The PDK used here is IHP SG13G2 with a modified .lib file: the timing, capacitance and power values were changed, while the .lef, .gds and wire RC files are unchanged. All results below are for the modified .lib, and differ from what the original PDK gives.

**src/rtl/uart_pkg.sv**
```systemverilog
// Frame constants and helpers shared by the UART transmit and receive paths.
package uart_pkg;

  localparam int   FRAME_BITS = 12;
  localparam int   STOP_BITS  = 2;
  localparam logic START_BIT  = 1'b0;
  localparam logic IDLE_LEVEL = 1'b1;

  typedef enum logic [1:0] {
    IDLE,
    SHIFT,
    GAP
  } tx_state_t;

  function automatic logic even_parity(input logic [7:0] d);
    return ^d;
  endfunction

endpackage

```
**src/rtl/uart_baud_gen.sv**
```systemverilog
// Bit-period counter: counts 0..CLKS_PER_BAUD-1 and ticks on the terminal count.
module uart_baud_gen #(
  parameter int CLKS_PER_BAUD = 15259
) (
  input  logic ref_clk,
  input  logic reset_n,
  input  logic i_restart,
  output logic o_tick
);

  localparam int CNT_W = $clog2(CLKS_PER_BAUD);
  localparam logic [CNT_W-1:0] TC = CNT_W'(CLKS_PER_BAUD - 1);

  logic [CNT_W-1:0] r_cnt;
  logic             w_tc;

  assign w_tc   = (r_cnt == TC);
  assign o_tick = w_tc & ~i_restart;

  // Restart holds the count at zero so the first bit gets a full period.
  always_ff @(posedge ref_clk or negedge reset_n) begin
    if (!reset_n) begin
      r_cnt <= '0;
    end else if (i_restart || w_tc) begin
      r_cnt <= '0;
    end else begin
      r_cnt <= r_cnt + 1'b1;
    end
  end

endmodule

```
**src/rtl/uart_tx_arbiter.sv**
```systemverilog
// Shares one UART tx line among N_REQ requesters; 12-bit frames, MSB first.
// Define UART_TX_FIXED_PRIO_EN for fixed lowest-index-wins priority instead of round-robin.
module uart_tx_arbiter
  import uart_pkg::*;
#(
  parameter int N_REQ         = 4,
  parameter int CLKS_PER_BAUD = 15259,
  parameter int GAP_BAUDS     = 1
) (
  input  logic                     ref_clk,
  input  logic                     reset_n,
  input  logic [N_REQ-1:0]         req,
  input  logic [8*N_REQ-1:0]       data,
  output logic [N_REQ-1:0]         ack,
  output logic [$clog2(N_REQ)-1:0] grant_id,
  output logic                     busy,
  output logic                     frame_done,
  output logic                     ser_out
);

  localparam int ID_W = $clog2(N_REQ);
  localparam logic [3:0] BIT_LAST = 4'(FRAME_BITS - 1);
  localparam logic [3:0] GAP_LAST = (GAP_BAUDS > 0) ? 4'(GAP_BAUDS - 1) : 4'd0;

  tx_state_t             r_state, w_state_next;
  logic [FRAME_BITS-1:0] r_shift, w_shift_next;
  logic [3:0]            r_bit_cnt, w_bit_next;
  logic [3:0]            r_gap_cnt, w_gap_next;
  logic [N_REQ-1:0]      r_ack, w_ack_next;
  logic [ID_W-1:0]       r_grant, w_grant_next;
  logic                  r_busy, w_busy_next;
  logic                  r_done, w_done_next;
  logic [ID_W-1:0]       w_win;
  logic                  w_any;
  logic                  w_tick;
  logic [N_REQ-1:0][7:0] w_bytes;
`ifndef UART_TX_FIXED_PRIO_EN
  logic [ID_W-1:0]       r_ptr, w_ptr_next;
`endif

  assign w_bytes    = data;
  assign ack        = r_ack;
  assign grant_id   = r_grant;
  assign busy       = r_busy;
  assign frame_done = r_done;
  assign ser_out    = r_shift[FRAME_BITS-1];

  uart_baud_gen #(
    .CLKS_PER_BAUD(CLKS_PER_BAUD)
  ) u_baud (
    .ref_clk  (ref_clk),
    .reset_n  (reset_n),
    .i_restart(r_state == IDLE),
    .o_tick   (w_tick)
  );

  // Scan from the highest candidate down so the first hit in priority order lands last.
  always_comb begin
    logic [ID_W-1:0] idx;
    w_any = 1'b0;
    w_win = '0;
    idx   = '0;
    for (int k = N_REQ - 1; k >= 0; k--) begin
`ifdef UART_TX_FIXED_PRIO_EN
      idx = ID_W'(k);
`else
      idx = ID_W'((int'(r_ptr) + k) % N_REQ);
`endif
      if (req[idx]) begin
        w_win = idx;
        w_any = 1'b1;
      end
    end
  end

  always_comb begin
    w_state_next = r_state;
    w_shift_next = r_shift;
    w_bit_next   = r_bit_cnt;
    w_gap_next   = r_gap_cnt;
    w_ack_next   = '0;
    w_grant_next = r_grant;
    w_busy_next  = r_busy;
    w_done_next  = 1'b0;
`ifndef UART_TX_FIXED_PRIO_EN
    w_ptr_next   = r_ptr;
`endif
    case (r_state)
      IDLE: begin
        if (w_any) begin
          w_ack_next[w_win] = 1'b1;
          w_grant_next      = w_win;
          w_busy_next       = 1'b1;
          w_shift_next      = {START_BIT, w_bytes[w_win], even_parity(w_bytes[w_win]),
                               {STOP_BITS{IDLE_LEVEL}}};
          w_bit_next        = 4'd0;
          w_state_next      = SHIFT;
`ifndef UART_TX_FIXED_PRIO_EN
          w_ptr_next        = ID_W'((int'(w_win) + 1) % N_REQ);
`endif
        end
      end
      SHIFT: begin
        if (w_tick) begin
          w_shift_next = {r_shift[FRAME_BITS-2:0], IDLE_LEVEL};
          if (r_bit_cnt == BIT_LAST) begin
            w_bit_next  = 4'd0;
            w_done_next = 1'b1;
            if (GAP_BAUDS == 0) begin
              w_state_next = IDLE;
              w_busy_next  = 1'b0;
            end else begin
              w_state_next = GAP;
              w_gap_next   = 4'd0;
            end
          end else begin
            w_bit_next = r_bit_cnt + 4'd1;
          end
        end
      end
      GAP: begin
        if (w_tick) begin
          if (r_gap_cnt == GAP_LAST) begin
            w_state_next = IDLE;
            w_busy_next  = 1'b0;
          end else begin
            w_gap_next = r_gap_cnt + 4'd1;
          end
        end
      end
      default: w_state_next = IDLE;
    endcase
  end

  // Reset forces the line to mark at once; an in-flight frame is simply dropped.
  always_ff @(posedge ref_clk or negedge reset_n) begin
    if (!reset_n) begin
      r_state   <= IDLE;
      r_shift   <= '1;
      r_bit_cnt <= 4'd0;
      r_gap_cnt <= 4'd0;
      r_ack     <= '0;
      r_grant   <= '0;
      r_busy    <= 1'b0;
      r_done    <= 1'b0;
`ifndef UART_TX_FIXED_PRIO_EN
      r_ptr     <= '0;
`endif
    end else begin
      r_state   <= w_state_next;
      r_shift   <= w_shift_next;
      r_bit_cnt <= w_bit_next;
      r_gap_cnt <= w_gap_next;
      r_ack     <= w_ack_next;
      r_grant   <= w_grant_next;
      r_busy    <= w_busy_next;
      r_done    <= w_done_next;
`ifndef UART_TX_FIXED_PRIO_EN
      r_ptr     <= w_ptr_next;
`endif
    end
  end

endmodule

```
**config.mk**
```make
export PLATFORM = ihp-sg13g2
export DESIGN_NAME = uart_tx_arbiter
export DESIGN_NICKNAME = d
export VERILOG_FILES = /design/src/rtl/uart_pkg.sv /design/src/rtl/uart_baud_gen.sv /design/src/rtl/uart_tx_arbiter.sv
export SDC_FILE = /design/constraint.sdc
export NUM_CORES = 1
export LEC_CHECK = 0
export ABC_AREA = 0
export BUFFER_PORTS_ARGS = -buffer_cell sg13g2_buf_2
export CAP_MARGIN = 10
export CORE_ASPECT_RATIO = 1.4
export CORE_MARGIN = 20
export CORE_UTILIZATION = 50
export CTS_CLUSTER_DIAMETER = 60
export DETAILED_ROUTE_END_ITERATION = 7
export HOLD_SLACK_MARGIN = 0.05
export LIB_FILES = /design/modified/sg13g2_stdcell_typ_1p20V_25C.lib
export MAX_ROUTING_LAYER = Metal4
export PLACE_DENSITY = 0.77
export RECOVER_POWER = 50
export SYNTH_ARGS = -nofsm -noshare
export SYNTH_HDL_FRONTEND = slang
export SYNTH_HIERARCHICAL = 1
export SYNTH_SLANG_ARGS = --single-unit
```
**constraint.sdc**
```tcl
create_clock -name ref_clk -period 2.42 [get_ports ref_clk]
set_clock_uncertainty 0.05 [all_clocks]
set_input_delay 0.484 -clock ref_clk [delete_from_list [all_inputs] [get_ports ref_clk]]
set_output_delay 0.484 -clock ref_clk [all_outputs]
set_load 0.01 [all_outputs]
```
**ihp-sg13g2_excerpts/config.mk**
```make
# Some lines of ihp-sg13g2/config.mk
# A value set with ?= is a default, which the design's own settings replace.
export DONT_USE_CELLS += \
sg13g2_lgcp_1 \
sg13g2_sighold \
sg13g2_slgcp_1 \
sg13g2_dfrbp_2
export IO_PLACER_V ?= Metal2
export IO_PLACER_H ?= Metal3
export MIN_ROUTING_LAYER    ?= Metal2
export MAX_ROUTING_LAYER    ?= Metal5
```
**ihp-sg13g2_excerpts/tech.lef**
```lef
# Some lines of ihp-sg13g2/lef/sg13g2_tech.lef
LAYER Metal1
  TYPE ROUTING ;
  DIRECTION HORIZONTAL ;
  PITCH 0.42 ;
  WIDTH 0.16 ;
END Metal1
LAYER Metal2
  TYPE ROUTING ;
  DIRECTION VERTICAL ;
  PITCH 0.48 ;
  WIDTH 0.20 ;
END Metal2
LAYER Metal3
  TYPE ROUTING ;
  DIRECTION HORIZONTAL ;
  PITCH 0.42 ;
  WIDTH 0.20 ;
END Metal3
LAYER Metal4
  TYPE ROUTING ;
  DIRECTION VERTICAL ;
  PITCH 0.48 ;
  WIDTH 0.20 ;
END Metal4
LAYER Metal5
  TYPE ROUTING ;
  DIRECTION HORIZONTAL ;
  PITCH 0.42 ;
  WIDTH 0.20 ;
END Metal5
# Some lines of ihp-sg13g2/lef/sg13g2_stdcell.lef
SITE CoreSite
  CLASS CORE ;
  SIZE 0.48 BY 3.78 ;
END CoreSite
```
**ihp-sg13g2_excerpts/setRC.tcl**
```tcl
# Some lines of ihp-sg13g2/setRC.tcl
# Resistance in kohm and capacitance in pF, per um of wire. Final timing uses extracted values instead.
set_layer_rc -layer Metal2 -resistance 2.53519E-03 -capacitance 1.69121E-04
set_layer_rc -layer Metal3 -resistance 1.54329E-03 -capacitance 1.82832E-04
set_layer_rc -layer Metal4 -resistance 6.31424E-04 -capacitance 1.66454E-04
set_layer_rc -layer Metal5 -resistance 6.84051E-04 -capacitance 8.57431E-05
set_wire_rc -signal -resistance 2.07259E-03 -capacitance 1.73072E-04
set_wire_rc -clock -resistance 2.48603E-03 -capacitance 1.44812E-04
```
**ihp-sg13g2_excerpts/modified/cells.lib**
```liberty
/* modified .lib (not the original values) */
/* Excerpt of the modified library that the flow read. Cells: for some kinds of gate, the type with
   the most total area after synthesis of run 1. It also covers part of the worst setup path after
   synthesis of run 1. Delay tables are given for some arcs of that path, cut to the rows and
   columns near its slews and loads. Of an arc's conditions, only those that set its delay on the
   path are kept. Further tables are examples, with their first few index points only. Other cells,
   attributes and tables are omitted. */
/* /design/modified/sg13g2_stdcell_typ_1p20V_25C.lib (modified) */
library (sg13g2_stdcell_typ_1p20V_25C) {
  delay_model : table_lookup;
  capacitive_load_unit (1,pf);
  leakage_power_unit : "1pW";
  time_unit : "1ns";
  voltage_unit : "1V";
  input_threshold_pct_fall : 50;
  input_threshold_pct_rise : 50;
  nom_voltage : 1.2;
  output_threshold_pct_fall : 50;
  output_threshold_pct_rise : 50;
  slew_lower_threshold_pct_fall : 20;
  slew_lower_threshold_pct_rise : 20;
  slew_upper_threshold_pct_fall : 80;
  slew_upper_threshold_pct_rise : 80;
  power_lut_template (POWER_7x7ds1) {
    variable_1 : input_transition_time;
    variable_2 : total_output_net_capacitance;
  }
  lu_table_template (TIMING_DELAY_7x7ds1) {
    variable_1 : input_net_transition;
    variable_2 : total_output_net_capacitance;
  }
  power_lut_template (passive_POWER_7x1ds1) {
    variable_1 : input_transition_time;
  }
  cell (sg13g2_a21oi_1) {
    area : 9.072;
    cell_leakage_power : 167.136;
    pin (Y) {
      direction : "output";
      function : "!((A1*A2)+B1)";
    }
    pin (A1) {
      direction : "input";
      capacitance : 0.00325503;
    }
    pin (A2) {
      direction : "input";
      capacitance : 0.00329345;
    }
    pin (B1) {
      direction : "input";
      capacitance : 0.00310855;
    }
  }
  cell (sg13g2_a221oi_1) {
    area : 14.5152;
    pin (Y) {
      direction : "output";
      function : "!((A1*A2)+(B1*B2)+C1)";
      timing () {
        related_pin : "B1";
        timing_sense : negative_unate;
        timing_type : combinational;
        when : "(A1 * !A2 * B2 * !C1)";
        cell_rise (TIMING_DELAY_7x7ds1) {
          index_1 ("0.0186, 0.0966");
          index_2 ("0.001, 0.0234");
          values ( \
            "0.104025, 0.322893", \
            "0.133094, 0.355286" \
          );
        }
      }
    }
    pin (A1) {
      direction : "input";
      capacitance : 0.00320387;
    }
    pin (A2) {
      direction : "input";
      capacitance : 0.00324267;
    }
    pin (B1) {
      direction : "input";
      capacitance : 0.00315849;
    }
    pin (B2) {
      direction : "input";
      capacitance : 0.00326224;
    }
    pin (C1) {
      direction : "input";
      capacitance : 0.00308437;
    }
  }
  cell (sg13g2_buf_2) {
    area : 9.072;
    pin (X) {
      direction : "output";
      function : "A";
      timing () {
        related_pin : "A";
        timing_sense : positive_unate;
        timing_type : combinational;
        cell_rise (TIMING_DELAY_7x7ds1) {
          index_1 ("0.0966, 0.174");
          index_2 ("0.001, 0.0468, 0.078");
          values ( \
            "0.0757418, 0.133426, 0.168836", \
            "0.0953637, 0.154247, 0.189713" \
          );
        }
      }
    }
    pin (A) {
      direction : "input";
      capacitance : 0.00280261;
    }
  }
  cell (sg13g2_buf_8) {
    area : 23.5872;
    cell_leakage_power : 1503.14;
    pin (X) {
      direction : "output";
      function : "A";
    }
    pin (A) {
      direction : "input";
      capacitance : 0.00916538;
    }
  }
  cell (sg13g2_dfrbpq_1) {
    area : 48.9888;
    cell_leakage_power : 934.244;
    pin (Q) {
      direction : "output";
      function : "IQ";
      timing () {
        related_pin : "CLK";
        timing_sense : non_unate;
        timing_type : rising_edge;
        cell_rise (TIMING_DELAY_7x7ds1) {
          index_1 ("0.0186, 0.0966, 0.174");
          index_2 ("0.001, 0.0234, 0.039");
          values ( \
            "0.175069, 0.248143, 0.296657", \
            "0.217149, 0.290866, 0.33951", \
            "0.245898, 0.31948, 0.368112" \
          );
        }
      }
    }
    pin (CLK) {
      direction : "input";
      capacitance : 0.00254811;
      internal_power () {
        rise_power (passive_POWER_7x1ds1) {
          index_1 ("0.0186, 0.0966");
          values ( \
            "0.0118201, 0.0114067" \
          );
        }
      }
    }
    pin (D) {
      direction : "input";
      capacitance : 0.00130605;
    }
    pin (RESET_B) {
      direction : "input";
      capacitance : 0.00467973;
    }
    ff (IQ,IQN) {
      clear : "RESET_B'";
      clocked_on : "CLK";
      next_state : "D";
    }
  }
  cell (sg13g2_inv_1) {
    area : 5.4432;
    cell_leakage_power : 115.296;
    pin (Y) {
      direction : "output";
      function : "!(A)";
    }
    pin (A) {
      direction : "input";
      capacitance : 0.00283878;
    }
  }
  cell (sg13g2_inv_2) {
    area : 7.2576;
    pin (Y) {
      direction : "output";
      function : "!(A)";
      timing () {
        related_pin : "A";
        timing_sense : negative_unate;
        timing_type : combinational;
        cell_fall (TIMING_DELAY_7x7ds1) {
          index_1 ("0.0186, 0.0966, 0.174");
          index_2 ("0.001, 0.0468");
          values ( \
            "0.0197252, 0.0817003", \
            "0.0390086, 0.133664", \
            "0.0489769, 0.172357" \
          );
        }
      }
    }
    pin (A) {
      direction : "input";
      capacitance : 0.00561813;
    }
  }
  cell (sg13g2_mux2_1) {
    area : 18.144;
    pin (X) {
      direction : "output";
      function : "(!S*A0)+(S*A1)";
      timing () {
        related_pin : "A0";
        timing_sense : positive_unate;
        timing_type : combinational;
        cell_fall (TIMING_DELAY_7x7ds1) {
          index_1 ("0.0186, 0.0966");
          index_2 ("0.001, 0.0234");
          values ( \
            "0.0651142, 0.114983", \
            "0.0862846, 0.136884" \
          );
        }
      }
    }
    pin (A0) {
      direction : "input";
      capacitance : 0.00289177;
    }
    pin (A1) {
      direction : "input";
      capacitance : 0.00299999;
    }
    pin (S) {
      direction : "input";
      capacitance : 0.00525232;
    }
  }
  cell (sg13g2_mux4_1) {
    area : 38.1024;
    cell_leakage_power : 1097.34;
    pin (X) {
      direction : "output";
      function : "(A0*(!S0*!S1))+(A1*(S0*!S1))+(A2*(!S0*S1))+(A3*(S0*S1))";
      internal_power () {
        related_pin : "S1";
        rise_power (POWER_7x7ds1) {
          index_1 ("0.0186, 0.0966");
          index_2 ("0.001, 0.0234");
          values ( \
            "0.00892376, 0.0092828", \
            "0.00927584, 0.00971072" \
          );
        }
      }
    }
    pin (A0) {
      direction : "input";
      capacitance : 0.0028937;
    }
    pin (A1) {
      direction : "input";
      capacitance : 0.00287013;
    }
    pin (A2) {
      direction : "input";
      capacitance : 0.00289229;
    }
    pin (A3) {
      direction : "input";
      capacitance : 0.00295652;
    }
    pin (S0) {
      direction : "input";
      capacitance : 0.00857873;
    }
    pin (S1) {
      direction : "input";
      capacitance : 0.00521877;
    }
  }
  cell (sg13g2_nand2_1) {
    area : 7.2576;
    cell_leakage_power : 133.243;
    pin (Y) {
      direction : "output";
      function : "!(A*B)";
      timing () {
        related_pin : "A";
        timing_sense : negative_unate;
        timing_type : combinational;
        cell_rise (TIMING_DELAY_7x7ds1) {
          index_1 ("0.0186, 0.0966, 0.174");
          index_2 ("0.001, 0.0234, 0.039");
          values ( \
            "0.0152211, 0.0581964, 0.0871643", \
            "0.0292828, 0.0867737, 0.116775", \
            "0.0363001, 0.109416, 0.143001" \
          );
        }
      }
    }
    pin (A) {
      direction : "input";
      capacitance : 0.00253962;
    }
    pin (B) {
      direction : "input";
      capacitance : 0.00262075;
    }
  }
  cell (sg13g2_nor2_1) {
    area : 7.2576;
    cell_leakage_power : 121.068;
    pin (Y) {
      direction : "output";
      function : "!(A+B)";
      timing () {
        related_pin : "A";
        timing_sense : negative_unate;
        timing_type : combinational;
        cell_rise (TIMING_DELAY_7x7ds1) {
          index_1 ("0.0186, 0.0966");
          index_2 ("0.001, 0.0234, 0.039");
          values ( \
            "0.039431, 0.162542, 0.246934", \
            "0.061674, 0.191798, 0.276474" \
          );
        }
      }
    }
    pin (A) {
      direction : "input";
      capacitance : 0.00255417;
    }
    pin (B) {
      direction : "input";
      capacitance : 0.00245201;
    }
  }
  cell (sg13g2_o21ai_1) {
    area : 9.072;
    cell_leakage_power : 303.936;
    pin (Y) {
      direction : "output";
      function : "!((A1+A2)*B1)";
      timing () {
        related_pin : "A2";
        timing_sense : negative_unate;
        timing_type : combinational;
        cell_rise (TIMING_DELAY_7x7ds1) {
          index_1 ("0.0186, 0.0966");
          index_2 ("0.001, 0.0234");
          values ( \
            "0.0450325, 0.1666", \
            "0.067681, 0.194034" \
          );
        }
      }
    }
    pin (A1) {
      direction : "input";
      capacitance : 0.00343898;
    }
    pin (A2) {
      direction : "input";
      capacitance : 0.00340741;
    }
    pin (B1) {
      direction : "input";
      capacitance : 0.00327382;
    }
  }
  cell (sg13g2_or2_1) {
    area : 9.072;
    cell_leakage_power : 187.279;
    pin (X) {
      direction : "output";
      function : "(A+B)";
      timing () {
        related_pin : "A";
        timing_sense : positive_unate;
        timing_type : combinational;
        cell_rise (TIMING_DELAY_7x7ds1) {
          index_1 ("0.0186, 0.0966, 0.174");
          index_2 ("0.001, 0.0234");
          values ( \
            "0.0400204, 0.0868621", \
            "0.0664066, 0.11362", \
            "0.0834229, 0.131253" \
          );
        }
      }
    }
    pin (A) {
      direction : "input";
      capacitance : 0.00254281;
    }
    pin (B) {
      direction : "input";
      capacitance : 0.00236603;
    }
  }
  cell (sg13g2_xnor2_1) {
    area : 14.5152;
    cell_leakage_power : 276.569;
    pin (Y) {
      direction : "output";
      function : "!(A^B)";
      timing () {
        related_pin : "B";
        timing_sense : positive_unate;
        timing_type : combinational;
        when : "A";
        cell_fall (TIMING_DELAY_7x7ds1) {
          index_1 ("0.0186, 0.0966");
          index_2 ("0.001, 0.0234");
          values ( \
            "0.0892055, 0.202356", \
            "0.128908, 0.24505" \
          );
        }
      }
      internal_power () {
        related_pin : "B";
        rise_power (POWER_7x7ds1) {
          index_1 ("0.0186, 0.0966");
          index_2 ("0.001, 0.0234");
          values ( \
            "0.00684101, 0.00681258", \
            "0.00655102, 0.0066866" \
          );
        }
      }
    }
    pin (A) {
      direction : "input";
      capacitance : 0.00494718;
    }
    pin (B) {
      direction : "input";
      capacitance : 0.00447771;
    }
  }
}
```
(results with the modified .lib)
**Yosys cells after proc, flatten, opt, wreduce, memory -nomap -nowiden**

Index checks and enable logic that the tools add are counted.

- Output and inout port bits: 9
- Flip-flop bits (word level): 46
- Input port bits: 38
- Logic and storage cells: 96

- Muxes and demuxes: 48
- Eq/ne operators: 10
- Bitwise logic cells: 2
- Reductions and logical operators: 13
- $add $sub $neg: 7
- $lt $le $gt $ge: 6

Operator list:

| operator | count |
|---|---|
| $mux W4 | 9 |
| $mux W12 | 2 |
| $pmux W12 S2 | 1 |
| $mux W2 | 9 |
| $bmux W8 S2 | 1 |
| $pmux W4 S2 | 2 |
| $lt A2 B3 Y1 const B | 5 |
| $mux W1 | 15 |
| $add A14 B1 Y14 const B | 1 |
| $eq A14 B14 Y1 const B | 1 |
| $mux W14 | 1 |
| $reduce_and A5 Y1 | 2 |
| $add A4 B1 Y4 const B | 2 |
| $bmux W1 S2 | 4 |
| $mux W8 | 1 |
| $ne A2 B2 Y1 const B | 4 |
| $reduce_xor A8 Y1 | 1 |
| $pmux W2 S3 | 1 |
| $reduce_bool A2 Y1 | 3 |
| $add A2 B1 Y2 const B | 2 |
| $add A2 B2 Y2 const B | 2 |
| $eq A4 B4 Y1 const B | 1 |
| $logic_not A4 Y1 | 1 |
| $ne A2 B1 Y1 const B | 2 |
| 13 further kinds | 13 |

**Longest topological paths before layout**

Gate-level depths: netlist of run 1.

- Depth after elaboration: 13
- Depth in mapped cells: 10
- Mapped depth without buffers: 9

**Modules after synthesis**

Netlist of run 1, hierarchy kept.

Modules (own cells, without submodules):

| module | cells each | instances | area each (µm²) | sequential area each (µm²) |
|---|---|---|---|---|
| uart_tx_arbiter | 166 | 1 | 2,973.8 | 1,469.7 |
| uart_baud_gen | 72 | 1 | 1,311.8 | 685.8 |

**Least setup slack after synthesis of run 1**

OpenSTA, ideal clock, no wires.

- Kind: input-to-reg
- Start: input port req[1]
- End: register r_shift[2]
- Stages on the path: 10
- Library setup time: 138 ps
- Data required time: 2,232 ps
- Path buffers: 2
- Path slack: 755 ps
- Arrival: 1,477 ps
- Cell sequence: inv_2 mux2_1 a221oi_1 buf_2 buf_8 mux4_1 xnor2_1 xnor2_1 xnor2_1 o21ai_1

- Longest elaborated chain between the ends: 11
- Elaborated cells between the ends (all ways): 23
- Those cells by class: 1 x eq/ne; 20 x mux; 2 x reduce/logical

Ends and longest elaborated chain:

| what | RTL line | source |
|---|---|---|
| start, declared | uart_tx_arbiter.sv:12 | `input logic [N_REQ-1:0] req,` |
| $bmux W1 S2 | uart_tx_arbiter.sv:69 | `if (req[idx]) begin` |
| $mux W1 (implied by the code) | uart_tx_arbiter.sv:69 |  |
| $mux W2 (4 in series) | uart_tx_arbiter.sv:69 |  |
| $bmux W8 S2 | uart_tx_arbiter.sv:94 | `w_shift_next = {START_BIT, w_bytes[w_win], even_parity(w_bytes[w_win]),` |
| $mux W8 (implied by the code) | uart_tx_arbiter.sv:94 |  |
| $reduce_xor A8 Y1 | uart_pkg.sv:16 | `return ^d;` |
| $mux W12 | uart_tx_arbiter.sv:90 | `if (w_any) begin` |
| $pmux W12 S2 | uart_tx_arbiter.sv:88 | `case (r_state)` |
| end signal, assigned | uart_tx_arbiter.sv:151 | `r_shift <= w_shift_next;` |
| end, declared | uart_tx_arbiter.sv:26 | `logic [FRAME_BITS-1:0] r_shift, w_shift_next;` |

Several ways; a longest one is shown, not always the timed one. The select of a mux whose other input is x is not followed.
A chain may end at the register's enable or synchronous reset.

**Final worst setup path of run 1**

Same ends and word-level chain as after synthesis.

**Cells and area after synthesis of run 1, for the excerpt's cell types**

Cells by type:

| cell type | count | total area (µm²) |
|---|---|---|
| dfrbpq_1 | 44 | 2,155.5 |
| mux4_1 | 8 | 304.8 |
| xnor2_1 | 19 | 275.8 |
| o21ai_1 | 26 | 235.9 |
| nand2_1 | 32 | 232.2 |
| nor2_1 | 21 | 152.4 |
| buf_8 | 3 | 70.8 |
| a21oi_1 | 7 | 63.5 |
| inv_1 | 11 | 59.9 |
| a221oi_1 | 2 | 29.0 |
| buf_2 | 2 | 18.1 |
| mux2_1 | 1 | 18.1 |
| or2_1 | 2 | 18.1 |
| inv_2 | 1 | 7.3 |
| types not in the excerpt (16) | 59 | 644.1 |
| all cells | 238 | 4,285.6 |

**Worst setup path after synthesis of run 1, arc by arc**

OpenSTA, ideal clock, no wires.

- Kind: input-to-reg
- Input arrival: 0.4840 ns

Arcs:

| cell type | arc | edges | slew at the input (ns) | load (pF) | arc delay (ns) | output arrival (ns) |
|---|---|---|---|---|---|---|
| inv_2 | A->Y | rise->fall | 0.0000 | 0.0061 | 0.0212 | 0.5052 |
| mux2_1 | A0->X | fall->fall | 0.0143 | 0.0032 | 0.0688 | 0.5740 |
| a221oi_1 | B1->Y | fall->rise | 0.0240 | 0.0028 | 0.1241 | 0.6981 |
| buf_2 | A->X | rise->rise | 0.1148 | 0.0298 | 0.1168 | 0.8149 |
| buf_8 | A->X | rise->rise | 0.0592 | 0.0592 | 0.0798 | 0.8947 |
| mux4_1 | S0->X | rise->fall | 0.0356 | 0.0070 | 0.1508 | 1.0455 |
| xnor2_1 | B->Y | fall->fall | 0.0340 | 0.0049 | 0.1169 | 1.1624 |
| xnor2_1 | A->Y | fall->fall | 0.0631 | 0.0045 | 0.1320 | 1.2943 |
| xnor2_1 | B->Y | fall->fall | 0.0650 | 0.0032 | 0.1242 | 1.4185 |
| o21ai_1 | A2->Y | fall->rise | 0.0578 | 0.0013 | 0.0580 | 1.4766 |

- Arrival: 1.4766 ns
- Data required time: 2.2319 ns
- Path slack: 0.7553 ns

(results with the modified .lib)
==> flow_summary.yaml, run 1 <==
sta:
  slew_violations: 0
  totalNegativeSetupSlack_ps: 0
  slew_headroom: 0.833
  rsz0062_at_grt: "no"
  hold_viol: 0
  drv_fanout: 0
  fmax_ghz: 0.547
  finalCritPeriodShare: 0.755
  setup_viol: 0
  worst_slew_pin_slew_ps: 418
  fin_hold_ws_ps: 234
  min_period_ps: 1830
setup_path:
  startpoint: "req[1]"
  r2r_cells: 9
  worstPathMaxFanout: 8
  max_stage_delay_ps: 300
  crit_path_end_kind: "flop"
  reg2reg_slack_ps: 700
  critical_path.top_delay_family: "XOR/XNOR gates"
  crit_arrival_ps: 1820
  path_cells: "buf_2 -> inv_2 -> mux2_1 -> a221oi_1 -> buf_4 -> mux4_1 -> xor2_1 -> xnor2_1 -> xnor2_1 -> o21ai_1"
  cp_num_buf_inv: 3
  r2r-end: "r_shift[2]"
  cp_slowest_cell: "a221oi_1"
  crit_path_start_kind: "input pin"
  crit_path_frequent_cell: "xnor2_1"
  path_class: "in -> reg"
  cp.required_ps: 2410
  r2r_start: "r_ptr[0]"
synthesis:
  yosys-top-cells-area: "dfrbpq_1 (50%), mux4_1 (7.1%), xnor2_1 (6.4%), o21ai_1 (5.5%), nand2_1 (5.4%)"
  syn_area_mm2: 0.00429
  syn_inst: 238
  yosysUniqueCellTypes: 30
  synth-seq-cells: 44
  synth_most_common_cell: "dfrbpq_1"
  yosys.area.top_type: "dfrbpq_1"
  yosys-top-cells-count: "dfrbpq_1 (44), nand2_1 (32), o21ai_1 (26)"
  avgSynthCellArea_um2: 18.0
  ys.flop_type: "dfrbpq_1"
  synth_nets: 276
  seq_area_frac_synth: 0.503
  synth_top_area_frac: 0.503
  yosys_warnings: 4
floorplanning:
  num_rows: 28
  core_mm2: 0.00823
  start_util: 0.521
  ios: 47
  dieArea_mm2: 0.0177
  die_h_um: 150
  nWellTaps: 0
  die_width_um: 118
grt:
  grt_usage: 0.0831
  gr-total-overflow: 0
  grt_pass1_wl_mm: 11.5
  antenna_found_initial: 0
  grt_pass1_vias: 1882
  grt_start_max_net_pins: 9
clock_tree:
  clk-insertion-delay-late_ps: 180
  cts_root_buffer: "buf_4"
  cts_tree: "built"
  clk_pin_slew_ps: 30
  h-tree-depth: 3
  numCtsBuffers: 9
  ctsResizeCount: 0
  postCtsHoldBufs: 0
  cts.sinks: 44
  clock_tree.buffer_depth: 2
  cts_setup_buffers: 0
pwr:
  clock_power_share: 0.223
  peakVddDrop_mv: 2.34
  power.leakage_uw: 0.320
  seq_power_share: 0.713
  comb_power_share: 0.065
  p_switching_uw: 191
  switching_share: 0.133
  p_per_area_mw_per_mm2: 297
  p_int_uw: 1250
hold_path:
  hp-class: "reg -> reg"
  hold_end: "r_shift[5]"
  hold_depth: 2
  hold_start: "r_shift[5]"
place:
  gp_congestion: 0.729
  io_buffers: 46
  dp_hpwl_mm: 5.65
finish:
  drive_gt1_frac: 0.211
  finalNetCount: 340
  utilization: 0.589
  area_delta_synth_final_pct: 13.0
  antennaDiodeCount: 0
  fillCellCount: 460
drt:
  wire_per_inst_um: 23.5
  drt_wl_total_mm: 7.16
  drtAntennaViolNets: 0
  dr.pass1.iters: 4
  routed-wl-metal3_mm: 3.36
  metal2_length_mm: 3.66
  vias: 1831
  drt_iter0_markers: 114
  dr.max_layer_used: "Metal4"
  remaining_drc_errors: 0
  via_per_inst: 6.02
  metal4_length_um: 136
run_status:
  outcome: "complete, no violations"
flow_run:
  max_cap_violations: 0
-- worst max path at each step --
stage	to	slack, ps	cells after the start
3_3_place_gp	r_shift[2]	430	10
2_1_floorplan	r_shift[2]	760	10
4_1_cts	r_shift[2]	600	10
5_1_grt	r_shift[2]	480	10
6_report	r_shift[2]	590	10
3_5_place_dp	r_shift[2]	410	10
-- layout make-up --
class / count / area [µm²] / share of cell area
flip-flops and latches: 44 / 2160 / 0.445
multi-input cells: 173 / 1930 / 0.398
repair buffers: 61 / 515 / 0.106
clock buffers: 13 / 167 / 0.0345
inverters: 13 / 78.0 / 0.0161
-- cells by family (layout without fill, tap and decap cells) --
family / Yosys count / count (layout) / synth area share
compound gates: 38 / 38 / 0.0855
xor+xnor: 26 / 26 / 0.0881
buf+inv: 21 / 87 / 0.0440
flops: 44 / 44 / 0.503
mux: 9 / 9 / 0.0754
simple gates: 100 / 100 / 0.204
-- routing by layer --
| metal | track usage | up-vias |
|---|---|---|
| Metal1 | - | 990 |
| Metal3 | 0.0948 | 28 |
| Metal2 | 0.150 | 813 |
| Metal4 | 0.000275 | 0 |
| Metal5 | - | - |
-- layout by cell type, fill, tap and decap left out, drive strengths merged --
| cell type | netlist | layout |
|---|---|---|
| mux2 | 1 | 1 |
| xnor2 | 19 | 19 |
| mux4 | 8 | 8 |
| nor2 | 32 | 32 |
| nand2b | 4 | 4 |
| buf | 8 | 74 |
| a21oi | 7 | 7 |
| nor2b | 4 | 4 |
| or2 | 2 | 2 |
| a22oi | 1 | 1 |
| o21ai | 26 | 26 |
| nand3 | 5 | 5 |
| xor2 | 7 | 7 |
| nand4 | 3 | 3 |
| nor4 | 10 | 10 |
| inv | 13 | 13 |
| nand2 | 32 | 32 |
| a221oi | 2 | 2 |
| or4 | 1 | 1 |
| nor3 | 7 | 7 |
| dfrbpq | 44 | 44 |
| a21o | 2 | 2 |
-- power by group through the flow --
stage,Clock [µW],Combinational (µW),Sequential (µW)
after floorplan,0,58.4,1040
after global routing,352,101,1020
after detailed placement,0,93.2,1040
final,320,92.9,1030
after global placement,0,90.4,1040
after CTS,327,93.5,1030
-- sequential cells by signal (all words and copies together), names as in the netlist --
signal and count:
ack 4, busy 1, frame_done 1, grant_id 2, r_bit_cnt 4, r_gap_cnt 4, r_ptr 2, r_shift 10
r_state 2, u_baud/r_cnt 14
-- per-stage QoR --
step	worst slack, ps	total power, µW	std cells	area [µm²]
after floorplan	755	1090	238	4290
after global placement	429	1130	291	4710
after detailed placement	406	1130	291	4710
after CTS	599	1450	304	4880
after global routing	477	1480	304	4840
final	592	1440	304	4840
-- worst register-to-register path, stage by stage, from the launching register on --
cell      delay [ps]
dfrbpq_1         250
inv_4             50
mux2_1            80
a221oi_1         300
buf_4            210
mux4_1           170
xor2_1           130
xnor2_1          150
xnor2_1          130
o21ai_1           60
No activity file was read; power rests on OpenSTA's default activity.
==> inputs of run 2 (changes only) <==
Clock period 2.42 ns to 1.8 ns, I/O delays scaled along.
(results with the modified .lib)
==> run 2 against run 1 <==
Net effect:
- die area stayed put
- worst setup slack worse by 450 ps
- largest power group unchanged
- global-route usage about the same
- sequential power rose by 34%
- critical path type unchanged
- clock-buffer cell count did not move
- combinational power rose by 38%
- cell count rose by 1.6%
- register-to-register slack got worse by 510 ps
- critical path depth did not move
==> flow_summary.yaml, run 2 (synthesized netlist as in run 1, its figures left out) <==
run_status:
  outcome: "complete, no violations"
setup_path:
  crit_path_end_kind: "flop"
  r2r-end: "r_shift[2]"
  startpoint: "req[2]"
  crit_path_start_kind: "input pin"
  r2r_cells: 9
  cp-endpoint: "r_shift[2]"
  path_class: "in -> reg"
  reg2reg_slack_ps: 190
  crit_path_frequent_cell: "xnor2_1"
  crit_arrival_ps: 1650
  worstPathMaxFanout: 8
  r2r_start: "r_ptr[1]"
  cp_slowest_cell: "nor2_2"
  path_cells: "buf_2 -> nor2b_2 -> a221oi_1 -> nor2_2 -> buf_1 -> mux4_1 -> xnor2_1 -> xnor2_1 -> xnor2_1 -> o21ai_1"
  max_stage_delay_ps: 270
  cp.required_ps: 1790
finish:
  antennaDiodeCount: 0
  final_cells: 309
  final_common_cell: "buf_2"
  utilization: 0.597
  final_area_mm2: 0.00491
  finalNetCount: 345
  regMostFlops: "u_baud/r_cnt"
  drive_gt1_frac: 0.233
  top_regs: "u_baud/r_cnt: 14 flops, r_shift: 10 flops"
  final_cell_mix: "buf_2 (46), dfrbpq_1 (44), nand2_1 (32)"
  largest_reg_flops: 14
  area_delta_synth_final_pct: 14.6
grt:
  gr-total-overflow: 0
  grt_pass1_vias: 1867
  grtUsagemetal2: 0.155
  grt_start_max_net_pins: 9
  grt_busiest_layer: "Metal2"
  gr-usage-metal4: 0.00165
  grt_usage: 0.0827
  use_metal3: 0.0891
  antenna_found_initial: 0
  grt_pass1_wl_mm: 11.5
place:
  dp_hpwl_mm: 5.85
  place_ws_ps: -26.7
  dp.cells: 296
  gp_congestion: 0.722
  placed_area_mm2: 0.00476
  io_buffers: 46
sta:
  worst_slew_pin_slew_ps: 287
  rsz0062_at_grt: "no"
  min_period_ps: 1660
  fmax_ghz: 0.602
  slew_violations: 0
  slew_headroom: 0.885
  timing.final.ws_setup_ps: 138
  hold_viol: 0
  drv_fanout: 0
  finalCritPeriodShare: 0.923
  setup_viol: 0
  totalNegativeSetupSlack_ps: 0
drt:
  drt_wl_total_mm: 7.37
  vias: 1870
  drt_iter0_markers: 66
  remaining_drc_errors: 0
  dr.pass1.iters: 4
  via_per_inst: 6.05
  wire_per_inst_um: 23.9
  drtAntennaViolNets: 0
floorplanning:
  die_h_um: 150
  core_mm2: 0.00823
  start_util: 0.521
  num_rows: 28
  ios: 47
  dieArea_mm2: 0.0177
  die_width_um: 118
  nWellTaps: 0
clock_tree:
  cts_root_buffer: "buf_4"
  ctsResizeCount: 0
  h-tree-depth: 3
  clock_tree.buffer_depth: 2
  postCtsHoldBufs: 0
  cts.sinks: 44
  clk-insertion-delay-late_ps: 180
  numCtsBuffers: 9
  clk_pin_slew_ps: 30
  cts_setup_buffers: 0
  cts_tree: "built"
pwr:
  p_per_area_mw_per_mm2: 393
  peakVddDrop_mv: 3.40
  power.leakage_uw: 0.321
flow_run:
  max_cap_violations: 0
hold_path:
  hp-class: "reg -> reg"
## run 2: worst min-delay path by stage
stage / startpoint / to / slack, ps / cells after the start
after floorplan: r_shift[10] / r_shift[10] / 210 / 2
after global placement: r_shift[10] / r_shift[10] / 220 / 2
after detailed placement: r_shift[10] / r_shift[10] / 220 / 2
after CTS: r_shift[10] / r_shift[10] / 240 / 2
after global routing: r_shift[10] / r_shift[10] / 250 / 2
final: r_shift[10] / r_shift[10] / 240 / 2
## run 2: routing by layer
layer | vias to the layer above | routed length [µm] | share of wire
Metal1 | 996 | - | -
Metal2 | 818 | 3750 | 0.51
Metal3 | 56 | 3310 | 0.45
Metal4 | 0 | 312 | 0.042
Metal5 | - | 0 | 0
## run 2: worst max-delay path, delay by kind of cell
family / cells / cell delay [ps]
buffers and inverters: 2 / 220
AOI/OAI and AO/OA: 2 / 170
xor gates and xnor gates: 3 / 390
and+or+nand+nor: 2 / 370
muxes: 1 / 120
## run 2: per-stage QoR
stage	hold slack (ps)	total power, µW
finish	235	1930
global route	248	1990
CTS	236	1950
detailed placement	225	1520
global placement	223	1520
floorplan	213	1470
## run 2: power by group
group	internal (µW)	switching [µW]	total [µW]
sequential	1380	0.213	1380
combinational	73.7	53.8	128
clock	226	201	427
## run 2: final cells by class
class	instances	area [µm²]
repair buffers	66	572
clock buffers	13	167
fillers	443	3320
inverters	13	78.0
flip-flops and latches	44	2160
multi-input cells	173	1940
==> inputs of run 3 (changes only) <==
Settings changed: ABC_AREA 0 to 1, PLACE_DENSITY 0.77 to 0.75, REMOVE_ABC_BUFFERS set to 1.
(results with the modified .lib)
==> run 3 against run 2 <==
Net effect:
- die area is 11% higher
- global-route usage up 0.99 points
- power rose by 2.1%
- hold slack better by 7.1 ps
- cell count is 49% higher
- combinational power is 40% higher
- clock-buffer cell count did not move
- clock power is 2% higher
- worst setup slack better by 96 ps
- via count grew 37%
- critical path type is now reg -> reg
- largest cell class is now multi-input combinational cells
==> flow_summary.yaml, run 3 <==
run_status:
  outcome: "complete, no violations"
grt:
  grt_pass1_vias: 2570
  antenna_found_initial: 0
  grt_usage: 0.0926
  grt_start_max_net_pins: 9
  gr-total-overflow: 0
  grt_pass1_wl_mm: 14.7
synthesis:
  avgSynthCellArea_um2: 12.9
  syn_inst: 387
  synth_top_area_frac: 0.432
  ys.flop_type: "dfrbpq_1"
  syn_area_mm2: 0.00499
  seq_area_frac_synth: 0.432
  yosys_warnings: 4
  yosys.area.top_type: "dfrbpq_1"
  yosys-top-cells-area: "dfrbpq_1 (43%), nand2_1 (15%), nand3_1 (6.9%), inv_1 (5.7%), nand2_2 (4.8%)"
  synth_most_common_cell: "nand2_1"
  synth-seq-cells: 44
  yosysUniqueCellTypes: 29
  yosys-top-cells-count: "nand2_1 (105), inv_1 (52), dfrbpq_1 (44)"
clock_tree:
  clk-insertion-delay-late_ps: 180
  clk_pin_slew_ps: 30
  clock_tree.buffer_depth: 2
  cts_tree: "built"
  cts.sinks: 44
  cts_root_buffer: "buf_4"
  ctsResizeCount: 0
  postCtsHoldBufs: 0
  h-tree-depth: 3
  numCtsBuffers: 9
  cts_setup_buffers: 0
pwr:
  comb_power_share: 0.091
  p_per_area_mw_per_mm2: 350
  total_power_uw: 1970
  p_int_uw: 1660
  switching_share: 0.157
  peakVddDrop_mv: 4.29
  p_switching_uw: 309
  power.leakage_uw: 0.366
  seq_power_share: 0.689
  clock_power_share: 0.220
finish:
  area_delta_synth_final_pct: 13.1
  finalNetCount: 497
  largest_reg_flops: 14
  regMostFlops: "u_baud/r_cnt"
  final_area_mm2: 0.00564
  final_cell_mix: "nand2_1 (105), inv_1 (52), buf_2 (47)"
  drive_gt1_frac: 0.221
  antennaDiodeCount: 0
  final_common_cell: "nand2_1"
  utilization: 0.592
  top_regs: "u_baud/r_cnt: 14 flops, r_shift: 10 flops"
flow_run:
  max_cap_violations: 0
floorplanning:
  nWellTaps: 0
  num_rows: 30
  die_h_um: 158
  start_util: 0.524
  ios: 47
  core_mm2: 0.00953
  die_width_um: 124
  dieArea_mm2: 0.0197
drt:
  metal4_length_um: 230
  wire_per_inst_um: 19.1
  drt_wl_total_mm: 8.79
  drtAntennaViolNets: 0
  metal2_length_mm: 5.08
  remaining_drc_errors: 0
  drt_iter0_markers: 146
  via_per_inst: 5.55
  routed-wl-metal3_mm: 3.47
  dr.pass1.iters: 4
  vias: 2560
hold_path:
  hp-class: "reg -> reg"
setup_path:
  crit_arrival_ps: 1570
  path_class: "reg -> reg"
  crit_path_end_kind: "flop"
  crit_path_start_kind: "flop"
  worstPathMaxFanout: 8
  cp.required_ps: 1810
sta:
  rsz0062_at_grt: "no"
  min_period_ps: 1570
  setup_viol: 0
  worst_slew_pin_slew_ps: 251
  finalCritPeriodShare: 0.870
  fin_hold_ws_ps: 242
  hold_viol: 0
  totalNegativeSetupSlack_ps: 0
  drv_fanout: 0
  slew_violations: 0
  fmax_ghz: 0.638
  slew_headroom: 0.900
place:
  dp_hpwl_mm: 7.30
  gp_congestion: 0.720
  io_buffers: 46
  placed_area_mm2: 0.00548
run 3: logic make-up after synthesis:
family,after synthesis,synth area share
XOR/XNOR,2,0.00582
flip-flops,44,0.432
buffers and inverters,70,0.0917
AO/OA/AOI/OAI,34,0.0666
AND/OR/NAND/NOR,237,0.404
run 3: metrics by stage:
| stage | setup WS (ps) | instances |
|---|---|---|
| finish | 233 | 461 |
| CTS | 245 | 461 |
| global placement | 267 | 448 |
| floorplan | 421 | 382 |
| global route | 21.4 | 461 |
| detailed placement | 251 | 448 |
run 3: metal layers:
layer,up-vias,global-route usage,share of wire
Metal1,1393,-,-
Metal2,1120,0.183,0.58
Metal3,47,0.0942,0.40
Metal4,0,0,0.026
Metal5,-,-,0
run 3: final cells by class:
type                            instances  area (µm²)
Multi-Input combinational cell        273        2380
Timing Repair Buffer                   66         557
Fill cell                             551        3880
Clock buffer                           13         167
Inverter                               65         388
Sequential cell                        44        2160
run 3: worst paths after layout:
check | depth (start not counted) | endpoint | from | slack, ps
max | 22 | r_shift[2] | r_ptr[0] | 230
min | 2 | r_shift[2] | r_shift[2] | 240
max reg2reg | 22 | r_shift[2] | r_ptr[0] | 230
min reg2reg | 2 | r_shift[2] | r_shift[2] | 240
max in group asynchronous | 3 | u_baud/r_cnt[2] | reset_n | 900
min in group asynchronous | 1 | r_shift[9] | reset_n | 400
run 3: worst max-delay path, cell delays in order, from the launching register on:
cell and delay [ps]:
dfrbpq_1 350, inv_8 80, nand2_2 20, nand2_2 40, nand2_1 20, nand3_1 40, nand2_1 20, nand2_1 30
nand2_1 20, nand2_1 110, buf_1 140, buf_1 110, nand3_1 40, nand2_2 30, nor2_1 90, nand2_1 40
nand2_1 30, nand2_1 40, nand2_2 20, inv_2 20, nand2_1 20, nand3_1 50, nand2_2 20
run 3: power by group through the flow:
| stage | clock network (µW) | registers (µW) | logic [µW] |
|---|---|---|---|
| detailed placement | 0 | 1370 | 179 |
| floorplan | 0 | 1370 | 110 |
| global placement | 0 | 1370 | 176 |
| CTS | 445 | 1360 | 180 |
| global route | 487 | 1360 | 203 |
| finish | 434 | 1360 | 179 |
